The PDK used here is IHP SG13G2 with a modified .lib file: the timing, capacitance and power values were changed, while the .lef, .gds and wire RC files are unchanged. All results below are for the modified .lib, and differ from what the original PDK gives.

===== src/rtl/rdmx_pkg.sv =====
// rtl/rdmx_pkg.sv - shared RDMX header constants and extractor state encoding
package rdmx_pkg;

  localparam int BEAT_BYTES    = 64;
  localparam int UDP_HDR_LEN   = 8;
  localparam int RDMX_HDR_LEN  = 22;

  // Byte offsets inside the 64-byte header beat (Eth 14 + IPv4 20 = 34, UDP at 34).
  localparam int UDP_LEN_OFF   = 38;
  localparam int RDMX_ADDR_OFF = 42;

  // Captured header fields: {8 address bytes, 2 udp_length bytes}, wire order.
  localparam int HDR_W = 80;

  typedef enum logic [1:0] {
    S_HDR   = 2'd0,
    S_META  = 2'd1,
    S_DATA  = 2'd2,
    S_DRAIN = 2'd3
  } state_e;

endpackage


===== src/rtl/rdmx_rx_extractor_decoder.sv =====
// rtl/rdmx_rx_extractor_decoder.sv - rdmx_decoder: header fields to write descriptor
module rdmx_decoder
  import rdmx_pkg::*;
(
  input  logic [HDR_W-1:0] hdr_i,
  output logic [63:0]      addr_o,
  output logic [15:0]      payload_bytes_o,
  output logic [15:0]      payload_cycles_o
);

  logic [15:0] udp_len;

  // Header fields are big-endian on the wire; hdr_i keeps wire byte order.
  always_comb begin
    udp_len = {hdr_i[7:0], hdr_i[15:8]};
    addr_o  = '0;
    for (int i = 0; i < 8; i++) begin
      addr_o[8*(7-i) +: 8] = hdr_i[16 + 8*i +: 8];
    end
    payload_bytes_o  = udp_len - 16'(UDP_HDR_LEN + RDMX_HDR_LEN);
    payload_cycles_o = {6'd0, payload_bytes_o[15:6]} + {15'd0, |payload_bytes_o[5:0]};
  end

endmodule


===== src/rtl/rdmx_rx_extractor.sv =====
// rtl/rdmx_rx_extractor.sv - splits RDMX packets into a write descriptor and a length-checked payload stream
module rdmx_rx_extractor
  import rdmx_pkg::*;
#(
  parameter int MAX_BYTES = 8192
) (
  input  logic         clk,
  input  logic         reset,
  input  logic [511:0] axis_in_tdata,
  input  logic [63:0]  axis_in_tkeep,
  input  logic         axis_in_tlast,
  input  logic         axis_in_tvalid,
  output logic         axis_in_tready,
  output logic [63:0]  meta_addr,
  output logic [15:0]  meta_bytes,
  output logic         meta_valid,
  input  logic         meta_ready,
  output logic [511:0] axis_out_tdata,
  output logic [63:0]  axis_out_tkeep,
  output logic         axis_out_tlast,
  output logic         axis_out_tvalid,
  input  logic         axis_out_tready,
  output logic         err_runt,
  output logic         err_len,
  output logic         err_short,
  output logic         err_long,
  output logic [31:0]  pkt_count,
  output logic [31:0]  drop_count
);

  state_e           state_q, state_d;
  logic [HDR_W-1:0] hdr_q;
  logic [15:0]      cnt_q, cnt_d;
  logic [31:0]      pkt_count_q, drop_count_q;
  logic             err_runt_q, err_len_q, err_short_q, err_long_q;
  logic             err_runt_d, err_len_d, err_short_d, err_long_d;
  logic             hdr_load, pkt_inc, drop_inc;

  logic [63:0]      dec_addr;
  logic [15:0]      dec_bytes, dec_cycles;
  logic             len_bad, exp_last;
  logic [63:0]      last_keep;

  rdmx_decoder u_decoder (
    .hdr_i            (hdr_q),
    .addr_o           (dec_addr),
    .payload_bytes_o  (dec_bytes),
    .payload_cycles_o (dec_cycles)
  );

  assign len_bad   = (dec_bytes == 16'd0) || (int'({16'd0, dec_bytes}) > MAX_BYTES);
  assign exp_last  = (cnt_q == 16'd1);
  assign last_keep = (dec_bytes[5:0] == 6'd0) ? '1 : ((64'd1 << dec_bytes[5:0]) - 64'd1);

  always_comb begin
    state_d         = state_q;
    cnt_d           = cnt_q;
    axis_in_tready  = 1'b0;
    axis_out_tvalid = 1'b0;
    axis_out_tdata  = '0;
    axis_out_tkeep  = '0;
    axis_out_tlast  = 1'b0;
    meta_valid      = 1'b0;
    hdr_load        = 1'b0;
    pkt_inc         = 1'b0;
    drop_inc        = 1'b0;
    err_runt_d      = 1'b0;
    err_len_d       = 1'b0;
    err_short_d     = 1'b0;
    err_long_d      = 1'b0;
    case (state_q)
      S_HDR: begin
        axis_in_tready = 1'b1;
        if (axis_in_tvalid) begin
          hdr_load = 1'b1;
          if (axis_in_tlast) begin
            err_runt_d = 1'b1;
            drop_inc   = 1'b1;
          end else begin
            state_d = S_META;
          end
        end
      end
      S_META: begin
        if (len_bad) begin
          err_len_d = 1'b1;
          drop_inc  = 1'b1;
          state_d   = S_DRAIN;
        end else begin
          meta_valid = 1'b1;
          if (meta_ready) begin
            pkt_inc = 1'b1;
            cnt_d   = dec_cycles;
            state_d = S_DATA;
          end
        end
      end
      S_DATA: begin
        axis_out_tvalid = axis_in_tvalid;
        axis_in_tready  = axis_out_tready;
        axis_out_tdata  = axis_in_tdata;
        axis_out_tlast  = exp_last | axis_in_tlast;
        axis_out_tkeep  = exp_last ? last_keep : axis_in_tkeep;
        if (axis_in_tvalid && axis_out_tready) begin
          cnt_d = cnt_q - 16'd1;
          if (axis_in_tlast) begin
            err_short_d = !exp_last;
            state_d     = S_HDR;
          end else if (exp_last) begin
            err_long_d = 1'b1;
            state_d    = S_DRAIN;
          end
        end
      end
      S_DRAIN: begin
        axis_in_tready = 1'b1;
        if (axis_in_tvalid && axis_in_tlast) state_d = S_HDR;
      end
      default: state_d = S_HDR;
    endcase
  end

  always_ff @(posedge clk or posedge reset) begin
    if (reset) begin
      state_q      <= S_HDR;
      hdr_q        <= '0;
      cnt_q        <= '0;
      pkt_count_q  <= '0;
      drop_count_q <= '0;
      err_runt_q   <= 1'b0;
      err_len_q    <= 1'b0;
      err_short_q  <= 1'b0;
      err_long_q   <= 1'b0;
    end else begin
      state_q     <= state_d;
      cnt_q       <= cnt_d;
      err_runt_q  <= err_runt_d;
      err_len_q   <= err_len_d;
      err_short_q <= err_short_d;
      err_long_q  <= err_long_d;
      if (hdr_load) begin
        hdr_q <= {axis_in_tdata[8*RDMX_ADDR_OFF +: 64], axis_in_tdata[8*UDP_LEN_OFF +: 16]};
      end
      if (pkt_inc)  pkt_count_q  <= pkt_count_q + 32'd1;
      if (drop_inc) drop_count_q <= drop_count_q + 32'd1;
    end
  end

  // Descriptor fields read as zero whenever no descriptor is being offered.
  assign meta_addr  = meta_valid ? dec_addr  : '0;
  assign meta_bytes = meta_valid ? dec_bytes : '0;

  assign err_runt   = err_runt_q;
  assign err_len    = err_len_q;
  assign err_short  = err_short_q;
  assign err_long   = err_long_q;
  assign pkt_count  = pkt_count_q;
  assign drop_count = drop_count_q;

endmodule

===== config.mk =====
export PLATFORM = ihp-sg13g2
export DESIGN_NAME = rdmx_rx_extractor
export DESIGN_NICKNAME = d
export VERILOG_FILES = /design/src/rtl/rdmx_pkg.sv /design/src/rtl/rdmx_rx_extractor_decoder.sv /design/src/rtl/rdmx_rx_extractor.sv
export SDC_FILE = /design/constraint.sdc
export NUM_CORES = 1
export LEC_CHECK = 0
export ABC_AREA = 1
export BUFFER_PORTS_ARGS = -buffer_cell sg13g2_buf_4
export CAP_MARGIN = 25
export CORE_AREA = 17 17 436 439
export DETAILED_ROUTE_END_ITERATION = 7
export DIE_AREA = 0 0 453 456
export LIB_FILES = /design/modified/sg13g2_stdcell_typ_1p20V_25C.lib
export PLACE_DENSITY = 0.41
export SYNTH_ARGS = -nofsm -noshare
export SYNTH_HDL_FRONTEND = slang
export SYNTH_HIERARCHICAL = 1
export SYNTH_SLANG_ARGS = --single-unit
export TNS_END_PERCENT = 50

===== constraint.sdc =====
create_clock -name clk -period 6.1 [get_ports clk]
set_clock_uncertainty 0.05 [all_clocks]
set_input_delay 1.22 -clock clk [delete_from_list [all_inputs] [get_ports clk]]
set_output_delay 1.22 -clock clk [all_outputs]
set_load 0.02 [all_outputs]

===== ihp-sg13g2_excerpts/config.mk =====
# Excerpt of ihp-sg13g2/config.mk
# A value set with ?= is a default, which the design's own settings replace.
export DONT_USE_CELLS += \
sg13g2_lgcp_1 \
sg13g2_sighold \
sg13g2_slgcp_1 \
sg13g2_dfrbp_2
export IO_PLACER_V ?= Metal2
export IO_PLACER_H ?= Metal3
export CORE_MARGIN ?= 17.5
export PLACE_DENSITY ?= 0.65
export MIN_ROUTING_LAYER    ?= Metal2
export MAX_ROUTING_LAYER    ?= Metal5

===== ihp-sg13g2_excerpts/tech.lef =====
# Excerpt of ihp-sg13g2/lef/sg13g2_tech.lef
LAYER Metal1
  TYPE ROUTING ;
  DIRECTION HORIZONTAL ;
  PITCH 0.42 ;
  WIDTH 0.16 ;
END Metal1
LAYER Metal2
  TYPE ROUTING ;
  DIRECTION VERTICAL ;
  PITCH 0.48 ;
  WIDTH 0.20 ;
END Metal2
LAYER Metal3
  TYPE ROUTING ;
  DIRECTION HORIZONTAL ;
  PITCH 0.42 ;
  WIDTH 0.20 ;
END Metal3
LAYER Metal4
  TYPE ROUTING ;
  DIRECTION VERTICAL ;
  PITCH 0.48 ;
  WIDTH 0.20 ;
END Metal4
LAYER Metal5
  TYPE ROUTING ;
  DIRECTION HORIZONTAL ;
  PITCH 0.42 ;
  WIDTH 0.20 ;
END Metal5
# Excerpt of ihp-sg13g2/lef/sg13g2_stdcell.lef
SITE CoreSite
  CLASS CORE ;
  SIZE 0.48 BY 3.78 ;
END CoreSite

===== ihp-sg13g2_excerpts/setRC.tcl =====
# Excerpt of ihp-sg13g2/setRC.tcl
# Resistance in kohm and capacitance in pF, per um of wire. Final timing uses extracted values instead.
set_layer_rc -layer Metal2 -resistance 2.53519E-03 -capacitance 1.69121E-04
set_layer_rc -layer Metal3 -resistance 1.54329E-03 -capacitance 1.82832E-04
set_layer_rc -layer Metal4 -resistance 6.31424E-04 -capacitance 1.66454E-04
set_layer_rc -layer Metal5 -resistance 6.84051E-04 -capacitance 8.57431E-05
set_wire_rc -signal -resistance 2.07259E-03 -capacitance 1.73072E-04
set_wire_rc -clock -resistance 2.48603E-03 -capacitance 1.44812E-04

===== ihp-sg13g2_excerpts/modified/cells.lib =====
/* modified .lib (not the original values) */
/* Excerpt of the modified library that the flow read. It holds, for a selection of cell families,
   the type with the most total area after synthesis of run 1. Some cells of the worst setup path
   after layout of run 1 are included. Delay tables are given for some arcs of that path, cut to the
   rows and columns near its slews and loads. The other tables are samples, cut to their first index
   points. Everything else is left out. */
/* /design/modified/sg13g2_stdcell_typ_1p20V_25C.lib (modified) */
library (sg13g2_stdcell_typ_1p20V_25C) {
  delay_model : table_lookup;
  capacitive_load_unit (1,pf);
  leakage_power_unit : "1pW";
  time_unit : "1ns";
  voltage_unit : "1V";
  input_threshold_pct_fall : 50;
  input_threshold_pct_rise : 50;
  nom_voltage : 1.2;
  output_threshold_pct_fall : 50;
  output_threshold_pct_rise : 50;
  slew_lower_threshold_pct_fall : 20;
  slew_lower_threshold_pct_rise : 20;
  slew_upper_threshold_pct_fall : 80;
  slew_upper_threshold_pct_rise : 80;
  power_lut_template (POWER_7x7ds1) {
    variable_1 : input_transition_time;
    variable_2 : total_output_net_capacitance;
  }
  lu_table_template (TIMING_DELAY_7x7ds1) {
    variable_1 : input_net_transition;
    variable_2 : total_output_net_capacitance;
  }
  power_lut_template (passive_POWER_7x1ds1) {
    variable_1 : input_transition_time;
  }
  cell (sg13g2_a21oi_1) {
    area : 9.072;
    cell_leakage_power : 137.372;
    pin (Y) {
      direction : "output";
      function : "!((A1*A2)+B1)";
      max_capacitance : 0.3;
      internal_power () {
        related_pin : "B1";
        rise_power (POWER_7x7ds1) {
          index_1 ("0.0186, 0.0966, 0.174");
          index_2 ("0.001, 0.0234, 0.039");
          values ( \
            "0.00266778, 0.00320006, 0.00315096", \
            "0.00259707, 0.00290401, 0.00296115", \
            "0.00278027, 0.00281295, 0.00288373" \
          );
        }
      }
    }
    pin (A1) {
      direction : "input";
      capacitance : 0.00268239;
      rise_capacitance : 0.00265747;
      fall_capacitance : 0.00270731;
    }
    pin (A2) {
      direction : "input";
      capacitance : 0.00271405;
      rise_capacitance : 0.00275528;
      fall_capacitance : 0.00267281;
    }
    pin (B1) {
      direction : "input";
      capacitance : 0.00256168;
      rise_capacitance : 0.00262443;
      fall_capacitance : 0.00249893;
    }
  }
  cell (sg13g2_a21oi_2) {
    area : 14.5152;
    pin (Y) {
      direction : "output";
      function : "!((A1*A2)+B1)";
      max_capacitance : 0.6;
      timing () {
        related_pin : "A1";
        timing_sense : negative_unate;
        timing_type : combinational;
        cell_rise (TIMING_DELAY_7x7ds1) {
          index_1 ("0.0186, 0.0966");
          index_2 ("0.001, 0.0468");
          values ( \
            "0.0448237, 0.187446", \
            "0.0706628, 0.221438" \
          );
        }
      }
    }
    pin (A1) {
      direction : "input";
      capacitance : 0.00517361;
      rise_capacitance : 0.00512472;
      fall_capacitance : 0.00522248;
    }
    pin (A2) {
      direction : "input";
      capacitance : 0.00541145;
      rise_capacitance : 0.00549251;
      fall_capacitance : 0.00533039;
    }
    pin (B1) {
      direction : "input";
      capacitance : 0.0050197;
      rise_capacitance : 0.00514567;
      fall_capacitance : 0.00489372;
    }
  }
  cell (sg13g2_and2_1) {
    area : 9.072;
    cell_leakage_power : 136.234;
    pin (X) {
      direction : "output";
      function : "(A*B)";
      max_capacitance : 0.3;
    }
    pin (A) {
      direction : "input";
      capacitance : 0.0019832;
      rise_capacitance : 0.00198461;
      fall_capacitance : 0.00198178;
    }
    pin (B) {
      direction : "input";
      capacitance : 0.00197817;
      rise_capacitance : 0.00201981;
      fall_capacitance : 0.00193654;
    }
  }
  cell (sg13g2_and3_2) {
    area : 12.7008;
    pin (X) {
      direction : "output";
      function : "(A*B*C)";
      max_capacitance : 0.6;
      timing () {
        related_pin : "A";
        timing_sense : positive_unate;
        timing_type : combinational;
        cell_fall (TIMING_DELAY_7x7ds1) {
          index_1 ("0.0966, 0.174");
          index_2 ("0.001, 0.0468, 0.078");
          values ( \
            "0.13224, 0.210707, 0.252752", \
            "0.163847, 0.245294, 0.287542" \
          );
        }
      }
    }
    pin (A) {
      direction : "input";
      capacitance : 0.00199248;
      rise_capacitance : 0.00198957;
      fall_capacitance : 0.00199539;
    }
    pin (B) {
      direction : "input";
      capacitance : 0.00196869;
      rise_capacitance : 0.00200525;
      fall_capacitance : 0.00193213;
    }
    pin (C) {
      direction : "input";
      capacitance : 0.00197172;
      rise_capacitance : 0.00201705;
      fall_capacitance : 0.00192638;
    }
  }
  cell (sg13g2_buf_1) {
    area : 7.2576;
    cell_leakage_power : 147.825;
    pin (X) {
      direction : "output";
      function : "A";
      max_capacitance : 0.3;
    }
    pin (A) {
      direction : "input";
      capacitance : 0.00235393;
      rise_capacitance : 0.00238444;
      fall_capacitance : 0.00232341;
    }
  }
  cell (sg13g2_buf_4) {
    area : 14.5152;
    pin (X) {
      direction : "output";
      function : "A";
      max_capacitance : 1.2;
      timing () {
        related_pin : "A";
        timing_sense : positive_unate;
        timing_type : combinational;
        cell_fall (TIMING_DELAY_7x7ds1) {
          index_1 ("0.174, 0.3294, 0.6408");
          index_2 ("0.001, 0.0936, 0.156");
          values ( \
            "0.189278, 0.291568, 0.345586", \
            "0.242659, 0.352312, 0.406516", \
            "0.313194, 0.437035, 0.492687" \
          );
        }
      }
    }
    pin (A) {
      direction : "input";
      capacitance : 0.00385024;
      rise_capacitance : 0.00401357;
      fall_capacitance : 0.00368691;
    }
  }
  cell (sg13g2_dfrbpq_1) {
    area : 48.9888;
    cell_leakage_power : 638.145;
    pin (Q) {
      direction : "output";
      function : "IQ";
      max_capacitance : 0.3;
      timing () {
        related_pin : "CLK";
        timing_sense : non_unate;
        timing_type : rising_edge;
        cell_fall (TIMING_DELAY_7x7ds1) {
          index_1 ("0.0186, 0.0966");
          index_2 ("0.001, 0.0234");
          values ( \
            "0.268456, 0.363865", \
            "0.333896, 0.429524" \
          );
        }
      }
    }
    pin (CLK) {
      direction : "input";
      capacitance : 0.0025758;
      rise_capacitance : 0.0027615;
      fall_capacitance : 0.00235916;
      internal_power () {
        rise_power (passive_POWER_7x1ds1) {
          index_1 ("0.0186, 0.0966");
          values ( \
            "0.012041, 0.0116199" \
          );
        }
      }
    }
    pin (D) {
      direction : "input";
      capacitance : 0.00132025;
      rise_capacitance : 0.00131086;
      fall_capacitance : 0.00132964;
    }
    pin (RESET_B) {
      direction : "input";
      capacitance : 0.00473059;
      rise_capacitance : 0.00473983;
      fall_capacitance : 0.00472289;
    }
    ff (IQ,IQN) {
      clear : "RESET_B'";
      clocked_on : "CLK";
      next_state : "D";
    }
  }
  cell (sg13g2_inv_1) {
    area : 5.4432;
    cell_leakage_power : 67.4134;
    pin (Y) {
      direction : "output";
      function : "!(A)";
      max_capacitance : 0.3;
      timing () {
        related_pin : "A";
        timing_sense : negative_unate;
        timing_type : combinational;
        cell_fall (TIMING_DELAY_7x7ds1) {
          index_1 ("0.0966, 0.174, 0.3294");
          index_2 ("0.001, 0.0234");
          values ( \
            "0.0500021, 0.148491", \
            "0.0635126, 0.191388", \
            "0.0805998, 0.255578" \
          );
        }
      }
    }
    pin (A) {
      direction : "input";
      capacitance : 0.00237998;
      rise_capacitance : 0.00242294;
      fall_capacitance : 0.00233704;
    }
  }
  cell (sg13g2_nand2_1) {
    area : 7.2576;
    cell_leakage_power : 119.431;
    pin (Y) {
      direction : "output";
      function : "!(A*B)";
      max_capacitance : 0.3;
      timing () {
        related_pin : "A";
        timing_sense : negative_unate;
        timing_type : combinational;
        cell_rise (TIMING_DELAY_7x7ds1) {
          index_1 ("0.0966, 0.174");
          index_2 ("0.001, 0.0234, 0.039");
          values ( \
            "0.0826036, 0.24478, 0.32941", \
            "0.102399, 0.308652, 0.40339" \
          );
        }
      }
    }
    pin (A) {
      direction : "input";
      capacitance : 0.00239532;
      rise_capacitance : 0.00242994;
      fall_capacitance : 0.0023607;
    }
    pin (B) {
      direction : "input";
      capacitance : 0.00247184;
      rise_capacitance : 0.0025697;
      fall_capacitance : 0.00237397;
    }
  }
  cell (sg13g2_nor2_1) {
    area : 7.2576;
    pin (Y) {
      direction : "output";
      function : "!(A+B)";
      max_capacitance : 0.3;
      timing () {
        related_pin : "A";
        timing_sense : negative_unate;
        timing_type : combinational;
        cell_rise (TIMING_DELAY_7x7ds1) {
          index_1 ("0.0186, 0.0966");
          index_2 ("0.001, 0.0234");
          values ( \
            "0.0755062, 0.311251", \
            "0.118099, 0.367272" \
          );
        }
      }
    }
    pin (A) {
      direction : "input";
      capacitance : 0.00282783;
      rise_capacitance : 0.00280133;
      fall_capacitance : 0.00285434;
    }
    pin (B) {
      direction : "input";
      capacitance : 0.00271473;
      rise_capacitance : 0.00278328;
      fall_capacitance : 0.00264617;
    }
  }
  cell (sg13g2_nor2b_1) {
    area : 9.072;
    cell_leakage_power : 222.741;
    pin (Y) {
      direction : "output";
      function : "!(A+!B_N)";
      max_capacitance : 0.3;
      internal_power () {
        related_pin : "B_N";
        rise_power (POWER_7x7ds1) {
          index_1 ("0.0186, 0.0966");
          index_2 ("0.001, 0.0234");
          values ( \
            "0.00593754, 0.00616515", \
            "0.00580196, 0.0060933" \
          );
        }
      }
    }
    pin (A) {
      direction : "input";
      capacitance : 0.00271884;
      rise_capacitance : 0.00278756;
      fall_capacitance : 0.00265011;
    }
    pin (B_N) {
      direction : "input";
      capacitance : 0.00210731;
      rise_capacitance : 0.0021354;
      fall_capacitance : 0.00207924;
    }
  }
  cell (sg13g2_o21ai_1) {
    area : 9.072;
    cell_leakage_power : 131.706;
    pin (Y) {
      direction : "output";
      function : "!((A1+A2)*B1)";
      max_capacitance : 0.3;
      timing () {
        related_pin : "A1";
        timing_sense : negative_unate;
        timing_type : combinational;
        cell_rise (TIMING_DELAY_7x7ds1) {
          index_1 ("0.0186, 0.0966, 0.174");
          index_2 ("0.001, 0.0234, 0.039");
          values ( \
            "0.124325, 0.415946, 0.61563", \
            "0.177348, 0.47622, 0.67643", \
            "0.211824, 0.527803, 0.728746" \
          );
        }
      }
    }
    pin (A1) {
      direction : "input";
      capacitance : 0.00296696;
      rise_capacitance : 0.00304848;
      fall_capacitance : 0.00288545;
    }
    pin (A2) {
      direction : "input";
      capacitance : 0.00293973;
      rise_capacitance : 0.00310424;
      fall_capacitance : 0.00277522;
    }
    pin (B1) {
      direction : "input";
      capacitance : 0.00282447;
      rise_capacitance : 0.00290367;
      fall_capacitance : 0.00274528;
    }
  }
  cell (sg13g2_or4_1) {
    area : 14.5152;
    cell_leakage_power : 162.583;
    pin (X) {
      direction : "output";
      function : "(A+B+C+D)";
      max_capacitance : 0.3;
      timing () {
        related_pin : "D";
        timing_sense : positive_unate;
        timing_type : combinational;
        cell_fall (TIMING_DELAY_7x7ds1) {
          index_1 ("0.0966, 0.174");
          index_2 ("0.0234, 0.039, 0.0648");
          values ( \
            "0.253652, 0.295168, 0.357419", \
            "0.278023, 0.319844, 0.382225" \
          );
        }
      }
    }
    pin (A) {
      direction : "input";
      capacitance : 0.00194089;
      rise_capacitance : 0.00195076;
      fall_capacitance : 0.00193101;
    }
    pin (B) {
      direction : "input";
      capacitance : 0.00187286;
      rise_capacitance : 0.00189919;
      fall_capacitance : 0.00184654;
    }
    pin (C) {
      direction : "input";
      capacitance : 0.00184829;
      rise_capacitance : 0.00188653;
      fall_capacitance : 0.00181007;
    }
    pin (D) {
      direction : "input";
      capacitance : 0.00178672;
      rise_capacitance : 0.00186493;
      fall_capacitance : 0.00170851;
    }
  }
  cell (sg13g2_tielo) {
    area : 7.2576;
    cell_leakage_power : 52.6417;
    pin (L_LO) {
      direction : "output";
      function : "0";
    }
  }
  cell (sg13g2_xnor2_1) {
    area : 14.5152;
    cell_leakage_power : 301.889;
    pin (Y) {
      direction : "output";
      function : "!(A^B)";
      max_capacitance : 0.3;
      timing () {
        related_pin : "A";
        timing_sense : non_unate;
        timing_type : combinational;
        cell_rise (TIMING_DELAY_7x7ds1) {
          index_1 ("0.0186, 0.0966");
          index_2 ("0.001, 0.0234, 0.039");
          values ( \
            "0.0870338, 0.298264, 0.442155", \
            "0.1311, 0.349733, 0.494206" \
          );
        }
      }
    }
    pin (A) {
      direction : "input";
      capacitance : 0.00584666;
      rise_capacitance : 0.00588118;
      fall_capacitance : 0.00581214;
    }
    pin (B) {
      direction : "input";
      capacitance : 0.00529184;
      rise_capacitance : 0.00531399;
      fall_capacitance : 0.00526969;
    }
  }
}

Results with the modified .lib:
[Word-level counts from Yosys, hierarchy flattened]
Cells that the tools add are included.
W data, S select, Z words.
Storage, ports and cells
  logic and storage cells: 84
  flip-flop bits (word level): 166
Cells by class
  multiplexer cells: 42
  equality and inequality tests: 12
  add/subtract/negate cells: 6
  bitwise operators: 1
  $lt $le $gt $ge: 1
  reductions and logical operators: 12
  shift-type cells: 1
Operators by type and width (count)
  $mux W512: 1
  $mux W64: 4
  $add A32 B1 Y32 const B: 2
  $mux W16: 4
  $shl A1 B6 Y64 const A: 1
  $sub A64 B1 Y64 const B: 1
  $pmux W16 S2: 1
  $mux W1: 21
  $eq A16 B1 Y1 const B: 1
  $gt A16 B14 Y1 const B: 1
  $logic_not A16 Y1: 1
  $mux W2: 8
  $sub A16 B1 Y16 const B: 1
  $sub A16 B5 Y16 const B: 1
  $ne A2 B2 Y1 const B: 6
  $add A10 B1 Y11: 1
  $pmux W2 S4: 1
  $logic_not A6 Y1: 1
  $ne A3 B3 Y1 const B: 2
  $reduce_and A6 Y1: 1
  $reduce_or A6 Y1: 1
  $eq A2 B2 Y1 const B: 2
  $pmux W1 S2: 2
  $reduce_and A4 Y1: 1
  8 further kinds: 9

[Longest topological paths before layout]
Gate-level depths: netlist of run 1.
  word-level depth: 6
  mapped depth: 24
  mapped depth without buffers: 20

[Modules after synthesis]
Netlist of run 1, hierarchy kept.
By module, submodules not included
  rdmx_rx_extractor: area each 23799.0 µm², sequential area each 8132.1 µm², times used 1, cells each 2020
  rdmx_decoder: area each 1409.8 µm², sequential area each 0.0 µm², times used 1, cells each 164

[Worst setup path before layout of run 1]
OpenSTA, ideal clock, no wires.
  path type: register to output
  start: reg hdr_q[9]
  end: out meta_addr[46]
  setup slack: 1807 ps
  data arrival time: 3023 ps
  stages on the path, launching flop included: 18
  data required time: 4830 ps
  path through: dfrbpq_1 > and3_2 > a21oi_2 > nand2_2 > or4_1 > buf_4 > or4_2 > nor2_2 > xnor2_1 > inv_2 > or2_1 > or2_1 > nor2_2 > nand2_1 > buf_1 > buf_2 > buf_2 > nor2b_1
On the way
  word-level cells in the longest chain between the ends: 6
  elaborated cells between the ends (all ways): 7
Ends and longest elaborated chain
  from (decl): RTL line rdmx_rx_extractor.sv:32  | logic [HDR_W-1:0] hdr_q;
  from (signal assigned): RTL line rdmx_rx_extractor.sv:142  | hdr_q <= {axis_in_tdata[8*RDMX_ADDR_OFF +: 64], axis_in_tdata[8*UDP_LEN_OFF +: 16]};
  $sub A16 B5 Y16 *: RTL line rdmx_rx_extractor_decoder.sv:20  | payload_bytes_o = udp_len - 16'(UDP_HDR_LEN + RDMX_HDR_LEN);
  net dec_bytes[14]: RTL line rdmx_rx_extractor.sv:40  | logic [15:0] dec_bytes, dec_cycles;
  $gt A16 B14 Y1 or $logic_not A16 Y1 (tied branches): RTL line rdmx_rx_extractor.sv:51  | assign len_bad = (dec_bytes == 16'd0) || (int'({16'd0, dec_bytes}) > MAX_BYTES);
  $logic_or A1 B1 Y1 *: RTL line rdmx_rx_extractor.sv:51
  $mux W1 *: RTL line rdmx_rx_extractor.sv:85  | if (len_bad) begin
  $mux W1 *: RTL line rdmx_rx_extractor.sv:71  | case (state_q)
  $mux W64 *: RTL line rdmx_rx_extractor.sv:150  | assign meta_addr = meta_valid ? dec_addr : '0;
  to (decl): RTL line rdmx_rx_extractor.sv:14  | output logic [63:0] meta_addr,
Mark *: on every way through the listed nets, which the timed path passes. The rest lies on a longest branch.

[Worst setup path after layout of run 1]
  start: reg hdr_q[9]
  end: out meta_addr[39]
The elaborated chain is that of the path after synthesis.

[Use of the excerpt's cells after synthesis of run 1]
Cells by type
  dfrbpq_1: count 166, area of all instances 8132.1 µm²
  nor2b_1: count 511, area of all instances 4635.8 µm²
  a21oi_1: count 237, area of all instances 2150.1 µm²
  nor2_1: count 287, area of all instances 2082.9 µm²
  inv_1: count 319, area of all instances 1736.4 µm²
  buf_1: count 184, area of all instances 1335.4 µm²
  xnor2_1: count 40, area of all instances 580.6 µm²
  nand2_1: count 79, area of all instances 573.4 µm²
  or4_1: count 22, area of all instances 319.3 µm²
  and2_1: count 34, area of all instances 308.4 µm²
  o21ai_1: count 34, area of all instances 308.4 µm²
  buf_4: count 12, area of all instances 174.2 µm²
  a21oi_2: count 4, area of all instances 58.1 µm²
  and3_2: count 2, area of all instances 25.4 µm²
  tielo: count 2, area of all instances 14.5 µm²
  other types (23): count 251, area of all instances 2773.7 µm²
  total: count 2184, area of all instances 25208.7 µm²

[Slew, load and delay along the final worst setup path of run 1]
Loads are pin plus wire capacitance. Wire resistance can move a delay away from a plain table lookup.
Launch
  path type: register to output
  launch clock arrival: 0.4958 ns
Arc by arc
  dfrbpq_1: pins CLK -> Q, edge in and out rise -> fall, input wire delay 0.0000 ns, input transition 0.0312 ns, fanout 5, load 0.0201 pF, arc delay 0.3604 ns
  and3_2: pins A -> X, edge in and out fall -> fall, input wire delay 0.0001 ns, input transition 0.1207 ns, fanout 4, load 0.0182 pF, arc delay 0.1719 ns
  a21oi_2: pins A1 -> Y, edge in and out fall -> rise, input wire delay 0.0002 ns, input transition 0.0526 ns, fanout 6, load 0.0274 pF, arc delay 0.1399 ns
  nand2_2: pins A -> Y, edge in and out rise -> fall, input wire delay 0.0008 ns, input transition 0.1513 ns, fanout 3, load 0.0103 pF, arc delay 0.1610 ns
  or4_1: pins D -> X, edge in and out fall -> fall, input wire delay 0.0001 ns, input transition 0.1177 ns, fanout 6, load 0.0265 pF, arc delay 0.2684 ns
  nor2b_1: pins A -> Y, edge in and out fall -> rise, input wire delay 0.0004 ns, input transition 0.1130 ns, fanout 2, load 0.0068 pF, arc delay 0.1788 ns
  nand2_1: pins A -> Y, edge in and out rise -> fall, input wire delay 0.0000 ns, input transition 0.1609 ns, fanout 1, load 0.0037 pF, arc delay 0.1503 ns
  nand2_1: pins A -> Y, edge in and out fall -> rise, input wire delay 0.0000 ns, input transition 0.1082 ns, fanout 3, load 0.0082 pF, arc delay 0.1396 ns
  inv_1: pins A -> Y, edge in and out rise -> fall, input wire delay 0.0001 ns, input transition 0.1086 ns, fanout 3, load 0.0125 pF, arc delay 0.1050 ns
  or3_1: pins C -> X, edge in and out fall -> fall, input wire delay 0.0000 ns, input transition 0.0774 ns, fanout 1, load 0.0039 pF, arc delay 0.1439 ns
  nor2_1: pins A -> Y, edge in and out fall -> rise, input wire delay 0.0000 ns, input transition 0.0365 ns, fanout 2, load 0.0062 pF, arc delay 0.1412 ns
  a21oi_1: pins A1 -> Y, edge in and out rise -> fall, input wire delay 0.0000 ns, input transition 0.1284 ns, fanout 1, load 0.0031 pF, arc delay 0.0912 ns
  or2_1: pins B -> X, edge in and out fall -> fall, input wire delay 0.0000 ns, input transition 0.0771 ns, fanout 2, load 0.0082 pF, arc delay 0.1311 ns
  nor2_2: pins B -> Y, edge in and out fall -> rise, input wire delay 0.0000 ns, input transition 0.0425 ns, fanout 2, load 0.0114 pF, arc delay 0.1275 ns
  nand2_2: pins A -> Y, edge in and out rise -> fall, input wire delay 0.0001 ns, input transition 0.1182 ns, fanout 7, load 0.0394 pF, arc delay 0.3008 ns
  buf_4: pins A -> X, edge in and out fall -> fall, input wire delay 0.0005 ns, input transition 0.3093 ns, fanout 8, load 0.0789 pF, arc delay 0.3228 ns
  buf_1: pins A -> X, edge in and out fall -> fall, input wire delay 0.0072 ns, input transition 0.1275 ns, fanout 2, load 0.0068 pF, arc delay 0.1643 ns
  buf_1: pins A -> X, edge in and out fall -> fall, input wire delay 0.0000 ns, input transition 0.0506 ns, fanout 8, load 0.0272 pF, arc delay 0.1983 ns
  nor2b_1: pins A -> Y, edge in and out fall -> rise, input wire delay 0.0001 ns, input transition 0.1373 ns, fanout 1, load 0.0072 pF, arc delay 0.1943 ns
  buf_4: pins A -> X, edge in and out rise -> rise, input wire delay 0.0001 ns, input transition 0.1675 ns, fanout 1, load 0.0239 pF, arc delay 0.2418 ns
End of the path
  data arrival time: 4.2383 ns
  data required time: 4.8300 ns
  setup slack: 0.5917 ns

Results with the modified .lib:
==> impl.org, run 1 <==
** Finish
- Share of cells above drive strength 1 :: 0.4121
- The repair_antennas step left the layout with diodes totalling 0.
- Leading cell type in the layout, fill and taps excluded :: sg13g2_buf_4
- From synthesis to final layout, the design area changed by 83.24%.
- Net count, final :: around 4.1k
- Highest-count cells in the layout ignoring fill and taps :: sg13g2_buf_4 (1308), sg13g2_nor2b_1 (510), sg13g2_inv_1 (319), sg13g2_nor2_1 (287), sg13g2_a21oi_1 (237)

** Yosys
- Synth Warn # :: 4
- Cell types occupying the most area after synthesis :: sg13g2_dfrbpq_1 (32%), sg13g2_nor2b_1 (18%), sg13g2_a21oi_1 (8.5%), sg13g2_nor2_1 (8.3%), sg13g2_inv_1 (6.9%)
- Area share of and/or/nand/nor cells after synthesis :: 0.3872
- By area, the combinational part of the netlist is dominated by simple AND/OR/NAND/NOR gates.
- The share of the synthesized area in compound gates (AO/OA/AOI/OAI) was 0.1112.
- Dominant cell type by area after synthesis :: sg13g2_dfrbpq_1
- After technology mapping, the gate count stands at around 2.2k.
- Of the post-synthesis cell area, the dominant cell type holds 0.3226.
- After synthesis the cells add up to 0.02521 mm2.
- Multiplexer fraction of the synthesized cell area :: 0
- A synthesized cell averages 11.54 um2.
- The share of the Yosys chip area taken by registers is 0.3226.
- After synthesis, the netlist uses 38 different library cells.
- Share of the synthesized netlist area taken by xor and xnor gates :: 0.02937
- Count of state elements after synthesis :: approximately 170

** Timing
- Setup repair after global routing left no endpoint under its margin.
- The final-report hold violation count came to 0.
- In the post-route analysis, the smallest setup slack over all paths is a little under 0.6 ns.
- Max-fanout violation count :: 1
- Clock period minus worst slack :: around 5.5 ns
- Final-report setup violation count :: 0
- The count of pins over their slew limit is 0.
- Slew at the pin closest to its max-slew limit :: roughly 1.2 ns
- In this run the tightest slew margin relative to its limit is 0.5385.
- For the final routed database, the setup TNS stands at 0 ns.
- In the finished design, the share of the clock period the worst path needs comes to 0.9030.
- Peak Freq :: around 0.18 GHz

** Placed design
- Post-DP HPWL :: approximately 160000 um
- At the placement stage, the worst setup path has a slack of 0.7899 ns.
- The congestion estimate from routability-driven global placement came to 0.6680.
- During placement, the flow inserted port buffers numbering about 1.3k.

** Floorplanning
- The initial utilization of the core area, before any placement, comes to 0.1435.
- The die is 453 um wide.
- Num ports :: 1310
- The die is around 460 um tall.
- Die outline area :: 0.2066 mm2
- After floorplanning, the core was sized to cover ~0.18 mm2.
- The floorplan has between 100 and 150 rows.
- The flow inserted 0 tap cells.

** Global routing
- Metal2 GRT Util :: 0.2325
- For this run, the total global-route usage over all layers was measured as 0.1051.
- Entering global routing, the biggest net connects 17 pins.
- The first global-routing pass estimated 223100 um of wire.
- Via count of the first global-routing pass :: 20.41k
- Fraction of Metal3 tracks used by global routing :: 0.1853
- Antenna violations before repair :: 2
- The total overflow left after global routing is 0.
- After global routing, the most crowded layer is Metal2.
- Metal4 global-route usage :: 0.003336

** Clock network
- Gates resized during post-CTS repair numbered 0.
- Number of buffers created by CTS :: around 50
- Worst skew pair latency :: about 0.50 ns
- CTS Root Buffer Type :: sg13g2_buf_16
- Clock-pin slew of the registers on the worst-case setup and hold paths :: approximately 0.030 ns
- Hold-fix buffer count after cts :: 0
- Counting every sink on the clock net gives ~170.
- Post-CTS setup repair buffer count :: 0
- TritonCTS built the clock tree.
- Counting along the longest clock path gives a buffer depth of 3.
- The H-tree generated during clock tree synthesis spans 5 levels.

** Critical path
- At the worst endpoint, the required time is 4.83 ns.
- Critical path startpoint category :: flop
- The critical path is of the reg2out type.
- Top fanout value on the critical path :: 8
- STA classifies the critical path endpoint as an output pin.
- Arrival time worst endpoint :: approximately 4.2 ns

** Detailed routing
- After the first detailed-routing iteration, the DRC count stood at ~1.1k.
- Summing over every cut layer, the via total after detailed routing is around 19k.
- In the routed design, unresolved DRC markers number 0.
- After detailed routing, the average wire length per cell comes to around 49 um.
- Using the TritonRoute via totals, the vias-per-cell ratio works out to about 5.4.
- For this block, the routed nets add up to roughly 180000 um of wire.
- ANT nets after route :: 0
- Drt pass-1 iters :: 4

** Worst hold path
- Hold crit path type :: reg2reg

** Power and ir drop
- Proportion of power drawn by combinational gates :: 0.543
- Internal power :: around 5000 uW
- Part of the power in registers :: 0.281
- The worst-case IR drop observed on VDD is ~5000 uV.
- Power spread over the standard cell area amounts to approximately 180 mW/mm2.
- Summed over all nets, the switching power comes to 3360 uW.
- Of the total power, the clock network draws 0.176.
- Of the total power, the share spent switching nets is 0.4007.
- Summed over all cells, the static leakage comes to a little over 8 uW.
- The design draws ~8400 uW.

** Run
- Maximum capacitance violations :: 0

** Run status
- Result of the run :: finished, violations left
- Failing checks :: max-fanout violations
sequential cells by signal (all words and copies together) (netlist names):
signal,flops
cnt_q,16
drop_count,32
err_len,1
err_long,1
err_runt,1
err_short,1
hdr_q,80
pkt_count,32
state_q,2
layout make-up:
type / instances / area [um2]
Fill cell: 12400 / 129400
Timing Repair Buffer: 1514 / 20500
Multi-Input combinational cell: 1457 / 13320
Sequential cell: 166 / 8132
Clock buffer: 55 / 2277
Inverter: 341 / 1911
Tie cell: 7 / 50.80
power groups by stage:
stage	Clock (uW)	Combinational [uW]	Sequential (uW)
2_1_floorplan	0	2450	2280
3_3_place_gp	0	4600	2390
3_5_place_dp	0	4560	2370
4_1_cts	1490	4570	2370
5_1_grt	1540	4930	2390
6_report	1480	4550	2350
cell families after synthesis:
group | after synthesis
AO/OA/AOI/OAI | 299
buffers and inverters | 559
XOR/XNOR | 51
AND/OR/NAND/NOR | 1107
other | 2
flip-flops | 166
worst paths after layout:
check / startpoint / endpoint / slack (ns) / cells after the start
setup reg to reg: hdr_q[9] / drop_count[3] / 1.78 / 21
max in group asynchronous: reset / hdr_q[13] / 3.36 / 5
hold reg to reg: pkt_count[24] / pkt_count[24] / 0.44 / 2
min in group asynchronous: reset / hdr_q[7] / 1.35 / 2
hold / removal: pkt_count[24] / pkt_count[24] / 0.44 / 2
setup / recovery: hdr_q[9] / meta_addr[39] / 0.59 / 19
cell usage after synthesis:
cell type,n
sg13g2_buf_2,14
sg13g2_a21oi_1,237
sg13g2_tielo,2
sg13g2_nor2_1,287
sg13g2_or4_1,22
sg13g2_and3_2,2
sg13g2_or4_2,3
sg13g2_nand2b_1,17
sg13g2_a21oi_2,4
sg13g2_or2_1,17
sg13g2_inv_1,319
sg13g2_nor2_2,28
sg13g2_nor3_2,5
sg13g2_nand2_1,79
sg13g2_nand3b_1,4
sg13g2_xor2_1,11
sg13g2_buf_16,1
sg13g2_o21ai_1,34
sg13g2_or3_1,16
sg13g2_nand4_1,9
sg13g2_a22oi_1,14
sg13g2_buf_4,12
sg13g2_and2_1,34
sg13g2_dfrbpq_1,166
sg13g2_nor2b_1,511
sg13g2_xnor2_1,40
sg13g2_nand3_1,22
sg13g2_nand2b_2,1
sg13g2_inv_4,4
sg13g2_nor3_1,23
sg13g2_nor4_1,2
sg13g2_nand2_2,23
sg13g2_and3_1,2
sg13g2_buf_8,7
sg13g2_buf_1,184
sg13g2_a21o_1,6
sg13g2_a221oi_1,4
sg13g2_inv_2,18
worst max-delay path, stage by stage, from the launching register on:
cell and delay (ns):
sg13g2_dfrbpq_1 0.36, sg13g2_and3_2 0.17, sg13g2_a21oi_2 0.14, sg13g2_nand2_2 0.16, sg13g2_or4_1 0.27, sg13g2_nor2b_1 0.18, sg13g2_nand2_1 0.15, sg13g2_nand2_1 0.14
sg13g2_inv_1 0.11, sg13g2_or3_1 0.14, sg13g2_nor2_1 0.14, sg13g2_a21oi_1 0.09, sg13g2_or2_1 0.13, sg13g2_nor2_2 0.13, sg13g2_nand2_2 0.30, sg13g2_buf_4 0.32
sg13g2_buf_1 0.16, sg13g2_buf_1 0.20, sg13g2_nor2b_1 0.19, sg13g2_buf_4 0.24
per-layer routing:
metal | wire [um] | vias up
Metal5 | 1344 | -
Metal4 | 3363 | 28
Metal3 | 86390 | 337
Metal2 | 83960 | 9332
Metal1 | - | 9403
per-stage QoR:
step	std cells	utilization	cell area, um2	hold WS, ns
after floorplan	2189	-	25250	0.3931
after global placement	3485	0.2500	43900	0.4223
after detailed placement	3485	0.2500	43900	0.4196
after CTS	3540	0.2630	46180	0.4374
after global routing	3540	0.2630	46190	0.4689
final	3540	0.2630	46190	0.4385
(Power assumes the default switching activity.)
==> run 2, diff against run 1 <==
--- a/config.mk
+++ b/config.mk
@@ -5,14 +5,13 @@
 export SDC_FILE = /design/constraint.sdc
 export NUM_CORES = 1
 export LEC_CHECK = 0
-export ABC_AREA = 1
-export BUFFER_PORTS_ARGS = -buffer_cell sg13g2_buf_4
 export CAP_MARGIN = 25
-export CORE_AREA = 17 17 436 439
+export CORE_AREA = 17 17 435 438
 export DETAILED_ROUTE_END_ITERATION = 7
-export DIE_AREA = 0 0 453 456
+export DIE_AREA = 0 0 452 455
+export DONT_BUFFER_PORTS = 1
 export LIB_FILES = /design/modified/sg13g2_stdcell_typ_1p20V_25C.lib
-export PLACE_DENSITY = 0.41
+export PLACE_DENSITY = 0.31
 export SYNTH_ARGS = -nofsm -noshare
 export SYNTH_HDL_FRONTEND = slang
 export SYNTH_HIERARCHICAL = 1
Results with the modified .lib:
==> impl.org, run 2 <==
** Run status
- The flow ran to the end, but the final reports show violations.
- The checks that failed: max-fanout violations.

** Critical path
- The largest fanout on the critical path is 8 (unchanged).
- Kind of capture point of the worst setup path :: output pin
- The highest cell delay on the worst timing path came to 0.31 ns (-0.05 ns).
- The sum of buffers and inverters on the critical path is 26 (+21).
- The worst setup path is of the reg2out kind.
- In this run the critical register-to-register path is launched from hdr_q[9].
- Arrival time worst endpoint :: 4.53 ns (+0.29 ns)
- The slowest stage of the critical path is the sg13g2_dfrbpq_1 cell.
- Critical path startpoint category :: flop
- In this design, the critical path's most frequently occurring cell is sg13g2_buf_8.
- On the critical path the largest part of the delay comes from buffers and inverters.
- Critical path data required time :: 4.83 ns (about the same)
- The most critical setup path has its startpoint at state_q[1].

** Timing
- The number of max-fanout violations in the final report is 1 (unchanged).
- Setup repair after global routing missed its margin :: no
- The slew at the pin closest to its max-slew limit came to 1.420 ns (+0.2634 ns).
- The worst max-slew margin expressed relative to the limit came to 0.4335 (-0.1050).
- The count of pins over their slew limit was 0 (unchanged).
- Clock period minus worst slack :: 5.804 ns (+0.2959 ns)
- The sum of negative setup slack was 0 ns (unchanged).
- Peak Freq :: 0.1723 GHz (-5.1%)
- The final-report hold violation count is 0 (unchanged).
- Worst-case setup margin in the final layout :: 0.2958 ns (-0.2959 ns)
- The number of setup violations in the final report came to 0 (unchanged).
- Tcrit/Tclk final :: 0.9515 (+0.04851)

** Detailed routing
- ANT nets after route :: 0 (unchanged)
- The total iterations of the first detailed-routing run is 5 (+1).
- Metal2 wire length :: 80000 um (-4.7%)
- The total DRC errors in the routed layout was 0 (unchanged).
- The wire length on Metal4 came to 11550 um (+240%).
- The total Metal3 wirelength after detailed routing was 52950 um (-39%).
- The total length of routed wires was 145200 um (-17%).
- Routed via count :: 13.13k (-31%)
- The violation count after the first detailed-routing iteration came to 953 (-12%).
- The average wire per cell in the routed design was 79.75 um (+61%).
- The number of vias per cell was 7.210 (+34%).

** Floorplanning
- The core region area is 0.1736 mm2 (-1.1%).
- The die extent in y was 455 um (-0.22%).
- Initial standard-cell utilization of the core :: 0.1318 (-0.01178)
- Placement row count :: 110 (-0.90%)
- Tap Cells :: 0 (unchanged)
- The number of ports placed on the die boundary came to 1310 (unchanged).
- Width of the die :: 452 um (-0.22%)
- The die footprint is 0.2057 mm2 (-0.44%).

** Clock network
- Number of buffers created by CTS :: 49 (unchanged)
- Number of levels in the clock H-tree :: 5 (unchanged)
- Clock tree from TritonCTS :: built
- The buffer depth of the longest clock path is 3 (unchanged).
- Worst skew pair latency :: 0.51 ns (about the same)
- The CTS clock-pin slew for the worst setup and hold paths came to 0.04 ns (about the same).
- Clock sink count :: 166 (unchanged)
- The cts-stage hold buffer count was 0 (unchanged).
- CTS Root Buffer Type :: sg13g2_buf_16

** Finish
- Number of inserted filler cells in the final layout :: 12.70k (+2.4%)
- The library cells used most frequently in the layout, excluding fill and tap cells, are sg13g2_and2_1 (608), sg13g2_buf_1 (208), sg13g2_dfrbpq_1 (166), sg13g2_nor2_1 (109), sg13g2_a21oi_1 (84).
- Top register by number of flip-flops :: hdr_q
- Flip-flop count of the largest register after layout :: 80 (unchanged)
- Area Overhead vs Synth :: 14.96%
- Net count, final :: 2384 (-42%)
- Share of cells above drive strength 1 :: 0.07087 (-0.3413)
- Leaving out fill and tap cells, the most frequent cell in the layout is sg13g2_and2_1.

** Placed design
- The worst-case setup slack after placement came to 0.05978 ns (-0.7301 ns).
- The post-DP HPWL came to 132300 um (-19%).
- The count of input and output buffers was 0 (-100%).
- The last weighted congestion value of the routability-driven placer was 0.8729 (+31%).

** Power and ir drop
- The worst vdd rail ir drop is 2633 uV (-47%).
- The total power density per cell area was 294.7 mW/mm2 (+62%).
- The total leakage power came to 8.631 uW (+6.8%).

** Yosys
- Sorting the synthesized cells by how often they occur yields sg13g2_and2_1 (608), sg13g2_buf_1 (196), sg13g2_dfrbpq_1 (166), sg13g2_nor2_1 (111), sg13g2_a21oi_1 (85).
- Count of state elements after synthesis :: 166 (unchanged)
- The mean instance size in the synthesized netlist came to 13.47 um2 (+17%).
- The number of library cell types mapped by synthesis is 36 (-5.3%).
- Cell types occupying the most area after synthesis :: sg13g2_dfrbpq_1 (36%), sg13g2_and2_1 (24%), sg13g2_mux2_1 (6.4%), sg13g2_buf_1 (6.2%), sg13g2_xnor2_1 (3.7%)
- Synth Warn # :: 4 (unchanged)
- Most repeated cell in the gate-level netlist after synthesis :: sg13g2_and2_1
- Top-area cell type share of the netlist area :: 0.3554 (+0.03285)
- The number of instances in the synthesized netlist came to 1698 (-22%).
- Predominant post-synthesis flop cell :: sg13g2_dfrbpq_1
- sg13g2_dfrbpq_1 takes more of the synthesized area than any other cell.
- Share of the yosys chip area belonging to registers :: 0.3554 (+0.03285)
- The cell area after technology mapping is 0.02288 mm2 (-9.2%).

** Global routing
- Total routing usage reported by global routing :: 0.08611 (-0.01903)
- Maximum number of pins on one net before global-route repair :: 17 (unchanged)
- The overall overflow remaining after global route is 0 (unchanged).
- The initial antenna violation count came to 31 (+29).
- Global-route wire length before repair :: 177100 um (-21%)
- Via count of the first global-routing pass :: 12.54k (-39%)

** Worst hold path
- Hold crit path type :: reg2reg
- Hold wc startpoint :: cnt_q[11]

** Run
- Maximum capacitance violations :: 0 (unchanged)
[run 2: cell type report]
type / instances / area, um2 / share of cell area
clock buffer: 55 / 2277 / 0.08657
timing repair buffer: 265 / 2671 / 0.1015
multi-input combinational: 1289 / 12960 / 0.4927
inverter: 24 / 130.6 / 0.004967
sequential: 166 / 8132 / 0.3092
tie: 7 / 50.80 / 0.001931
antenna: 15 / 81.65 / 0.003104
[run 2: report_power, final]
part | total, uW | internal, uW | switching [uW]
clock network | 1490 | 1030 | 451
logic | 3920 | 1410 | 2510
registers | 2340 | 2120 | 221
total | 7750 | 4560 | 3180
[run 2: kinds of logic (layout without fill, tap and decap cells)]
group | after synthesis | in the layout | synth area share
DFF | 166 | 166 | 0.3554
muxes | 82 | 82 | 0.06511
xor gates and xnor gates | 91 | 91 | 0.05773
other | 2 | 22 | 0.0006344
AOI/OAI and AO/OA | 174 | 174 | 0.07096
buffers and inverters | 241 | 344 | 0.07891
and+or+nand+nor | 942 | 942 | 0.3712
[run 2: metrics by stage]
step	util	hold slack (ns)	cells	power (uW)	cell area [um2]
floorplan	-	0.3716	1703	4891	22920
global placement	0.1359	0.4103	1731	6227	23600
detailed placement	0.1360	0.4054	1733	6214	23610
CTS	0.1495	0.4246	1793	7731	25950
global route	0.1515	0.4617	1821	8121	26300
finish	0.1515	0.4299	1821	7752	26300
[run 2: routing by layer]
| layer | track usage | up-vias | share of wire |
|---|---|---|---|
| Metal4 | 0.02705 | 160 | 0.080 |
| Metal5 | 0 | - | 0.0050 |
| Metal2 | 0.2196 | 6705 | 0.55 |
| Metal3 | 0.1103 | 530 | 0.36 |
| Metal1 | - | 5735 | - |
[run 2: worst min-delay path, delay by kind of cell (launching register included)]
| kind | cells | cell delay (ns) |
|---|---|---|
| AO/OA/AOI/OAI | 2 | 0.09 |
| flip-flops | 1 | 0.33 |
[run 2: worst paths after layout]
path,cells after the start,end,slack (ns)
setup / recovery,28,axis_out_tdata[101],0.30
hold / removal,2,cnt_q[11],0.43
setup reg to reg,16,cnt_q[6],1.50
hold reg to reg,2,cnt_q[11],0.43
max in group asynchronous,5,hdr_q[51],3.36
min in group asynchronous,1,drop_count[17],1.26
[run 2: repair_timing]
item,in CTS,in global routing
pin swaps,2,2
endpoints found under the setup margin,75,76
resized for setup,2,17
endpoints found under the hold margin,0,0
setup buffers,5,13
==> run 3, diff against run 2 <==
==> constraint.sdc (replaced) <==
create_clock -name clk -period 6.01 [get_ports clk]
set_clock_uncertainty 0.05 [all_clocks]
set_input_delay 1.202 -clock clk [delete_from_list [all_inputs] [get_ports clk]]
set_output_delay 1.202 -clock clk [all_outputs]
set_load 0.02 [all_outputs]
Results with the modified .lib:
==> impl.org, run 3 (synthesized netlist as in run 2, its figures left out) <==
** Finish
- Storage cell area :: 0.008136 mm2 (about the same)
- Top register by number of flip-flops :: hdr_q
- Area taken by multi-input logic gates :: 0.01298 mm2 (+0.14%)
- Leading cell type in the layout, fill and taps excluded :: sg13g2_and2_1
- Compared with the post-synthesis result, the final layout area differs by 16.17%.
- The fraction of layout cells with a size suffix above 1 is 0.06992 (-0.0009526).
- The net count of the finished layout was 2380 (-0.17%).
- Highest-count cells in the layout ignoring fill and taps :: sg13g2_and2_1 (607), sg13g2_buf_1 (212), sg13g2_dfrbpq_1 (164), sg13g2_nor2_1 (109), sg13g2_a21oi_1 (85)
- Number of inserted filler cells in the final layout :: 12.68k (-0.20%)
- Flip-flop count of the largest register after layout :: 80 (unchanged)
- Diodes inserted :: 0 (-15)

** Global routing
- Antenna violations before repair :: 21 (-32%)
- The pin count of the biggest net entering global routing came to 17 (unchanged).
- Congestion Overflow GR :: 0 (unchanged)
- The wire length of the first global-routing pass came to 177000 um (about the same).
- Via count of the first global-routing pass :: 12.50k (-0.32%)
- Total routing usage reported by global routing :: 0.08632 (+0.0002066)

** Placed design
- The count of input and output buffers was 0 (unchanged).
- The post-DP HPWL was 132500 um (+0.17%).
- Placer Congestion :: 0.8533 (-2.2%)
- The worst-case setup slack after placement is 0.01045 ns (-0.04932 ns).

** Detailed routing
- The total length of routed wires was 145300 um (about the same).
- The total DRC errors in the routed layout was 0 (unchanged).
- The total iterations of the first detailed-routing run was 4 (-1).
- ANT nets after route :: 0 (unchanged)
- Routed via count :: 12.82k (-2.4%)
- The average wire per cell in the routed design came to 80.64 um (+1.1%).
- Violation count after the first detailed-routing iteration :: 973 (+2.1%)
- Average vias per placed instance :: 7.113 (-1.4%)

** Run status
- The flow ran to the end, but the final reports show violations.
- Failing checks :: max-fanout violations

** Power and ir drop
- Power per Cell Area :: 305.5 mW/mm2 (+3.7%)
- Highest ir drop seen on vdd :: 3843 uV (+46%)
- Total power draw :: 8120 uW (+4.7%)
- The total leakage power was 8.629 uW (about the same).

** Floorplanning
- The starting density of the core is 0.1318 (unchanged).
- Width of the die :: 452 um (unchanged)
- Num ports :: 1310 (unchanged)
- Die boundary height :: 455 um (unchanged)
- Placement row count :: 110 (unchanged)
- The tap cell instance count was 0 (unchanged).
- Die outline area :: 0.2057 mm2 (unchanged)
- The core region area was 0.1736 mm2 (unchanged).

** Run
- The reported max-cap violation count was 0 (unchanged).

** Critical path
- By instance count, the cell type seen most on the critical path is sg13g2_buf_16.
- The number of cells on the worst reg-to-reg path is 17 (+1).
- The worst setup path is captured at an output pin.
- The worst setup path is launched from a flop.
- Setup slack, reg-to-reg :: 1.36 ns (-0.14 ns)
- Arrival time worst endpoint :: 4.44 ns (-0.09 ns)
- Critical path type :: reg2out
- Slowest cell on the critical path :: sg13g2_dfrbpq_1
- Top fanout value on the critical path :: 8 (unchanged)
- The highest cell delay on the worst timing path is 0.31 ns (about the same).
- The worst path required time is 4.76 ns (-0.07 ns).

** Clock network
- The H-tree depth was 5 (unchanged).
- Clock sink count :: 166 (unchanged)
- Worst skew pair latency :: 0.53 ns (+0.02 ns)
- The tree is rooted in a sg13g2_buf_16.
- Number of buffers created by CTS :: 49 (unchanged)
- Clock tree from TritonCTS :: built
- The CTS clock-pin slew for the worst setup and hold paths is 0.04 ns (about the same).
- The cts-stage hold buffer count is 0 (unchanged).
- The buffer depth of the longest clock path is 3 (unchanged).

** Timing
- Clock period minus worst slack :: ~5.7 ns
- The number of setup violations in the final report came to 0 (unchanged).
- The worst max-slew margin expressed relative to the limit is 0.5423 (+0.1088).
- The final-report hold violation count came to 0 (unchanged).
- Dividing the final minimum period by the clock period gives 0.9465.
- The sum of negative setup slack was 0 ns (unchanged).
- The count of pins over their slew limit came to 0 (unchanged).
- Worst-case setup margin in the final layout :: 0.3216 ns (+0.02586 ns)
- The slew at the pin closest to its max-slew limit is 1.148 ns (-0.2729 ns).
- Peak Freq :: about 0.18 GHz
- The number of max-fanout violations in the final report came to 1 (unchanged).

** Worst hold path
- The count of cells along the worst hold path came to 2 (unchanged).
- Hold crit path type :: reg2reg
-- run 3: cell count changes in the layout (fill, tap and decap cells not counted), sizes merged --
cell and change:
buf -4, antennanp -15
-- run 3: final cells by class --
class / instances / area share
Multi-Input combinational cell: 1289 / 0.4883
Tie cell: 7 / 0.001911
Clock buffer: 55 / 0.08567
Sequential cell: 166 / 0.3061
Timing Repair Buffer: 261 / 0.1131
Inverter: 24 / 0.004915
-- run 3: timing repair --
action,CTS,global route
gates resized for setup,17,32
pin swaps,1,6
setup buffers,6,19
setup endpoints to repair,74,84
endpoints found under the hold margin,0,0
-- run 3: metal layers --
metal   share of wire  wire, um  GRT usage  vias to the layer above
Metal3           0.37     53890     0.1124                      502
Metal2           0.55     79290     0.2189                     6526
Metal5         0.0030       430          0                        -
Metal1              -         -          -                     5715
Metal4          0.081     11710    0.02602                       74
-- run 3: where the power goes --
group / internal (uW) / switching (uW)
registers: 2150 / 277
logic: 1530 / 2640
clock network: 1040 / 463
-- run 3: worst max-delay path, delay by kind of cell, from the launching register on --
kind	cells	cell delay [ns]
DFF	1	0.31
and+or+nand+nor	2	0.32
buffers and inverters	26	3.23
AOI/OAI and AO/OA	1	0.08
-- run 3: worst paths after layout --
path	start	to
min in group asynchronous	reset	hdr_q[57]
worst min register to register	cnt_q[11]	cnt_q[11]
worst max-delay path	state_q[1]	axis_out_tkeep[16]
worst min-delay path	cnt_q[11]	cnt_q[11]
worst max register to register	hdr_q[10]	cnt_q[6]
max in group asynchronous	reset	hdr_q[30]
-- run 3: per-stage QoR --
stage	utilization	hold WS (ns)	area, um2	cells
floorplan	-	0.3716	22920	1703
global placement	0.1351	0.4167	23460	1723
detailed placement	0.1351	0.4254	23460	1723
CTS	0.1499	0.4465	26020	1784
global route	0.1531	0.4718	26580	1802
finish	0.1531	0.4378	26580	1802
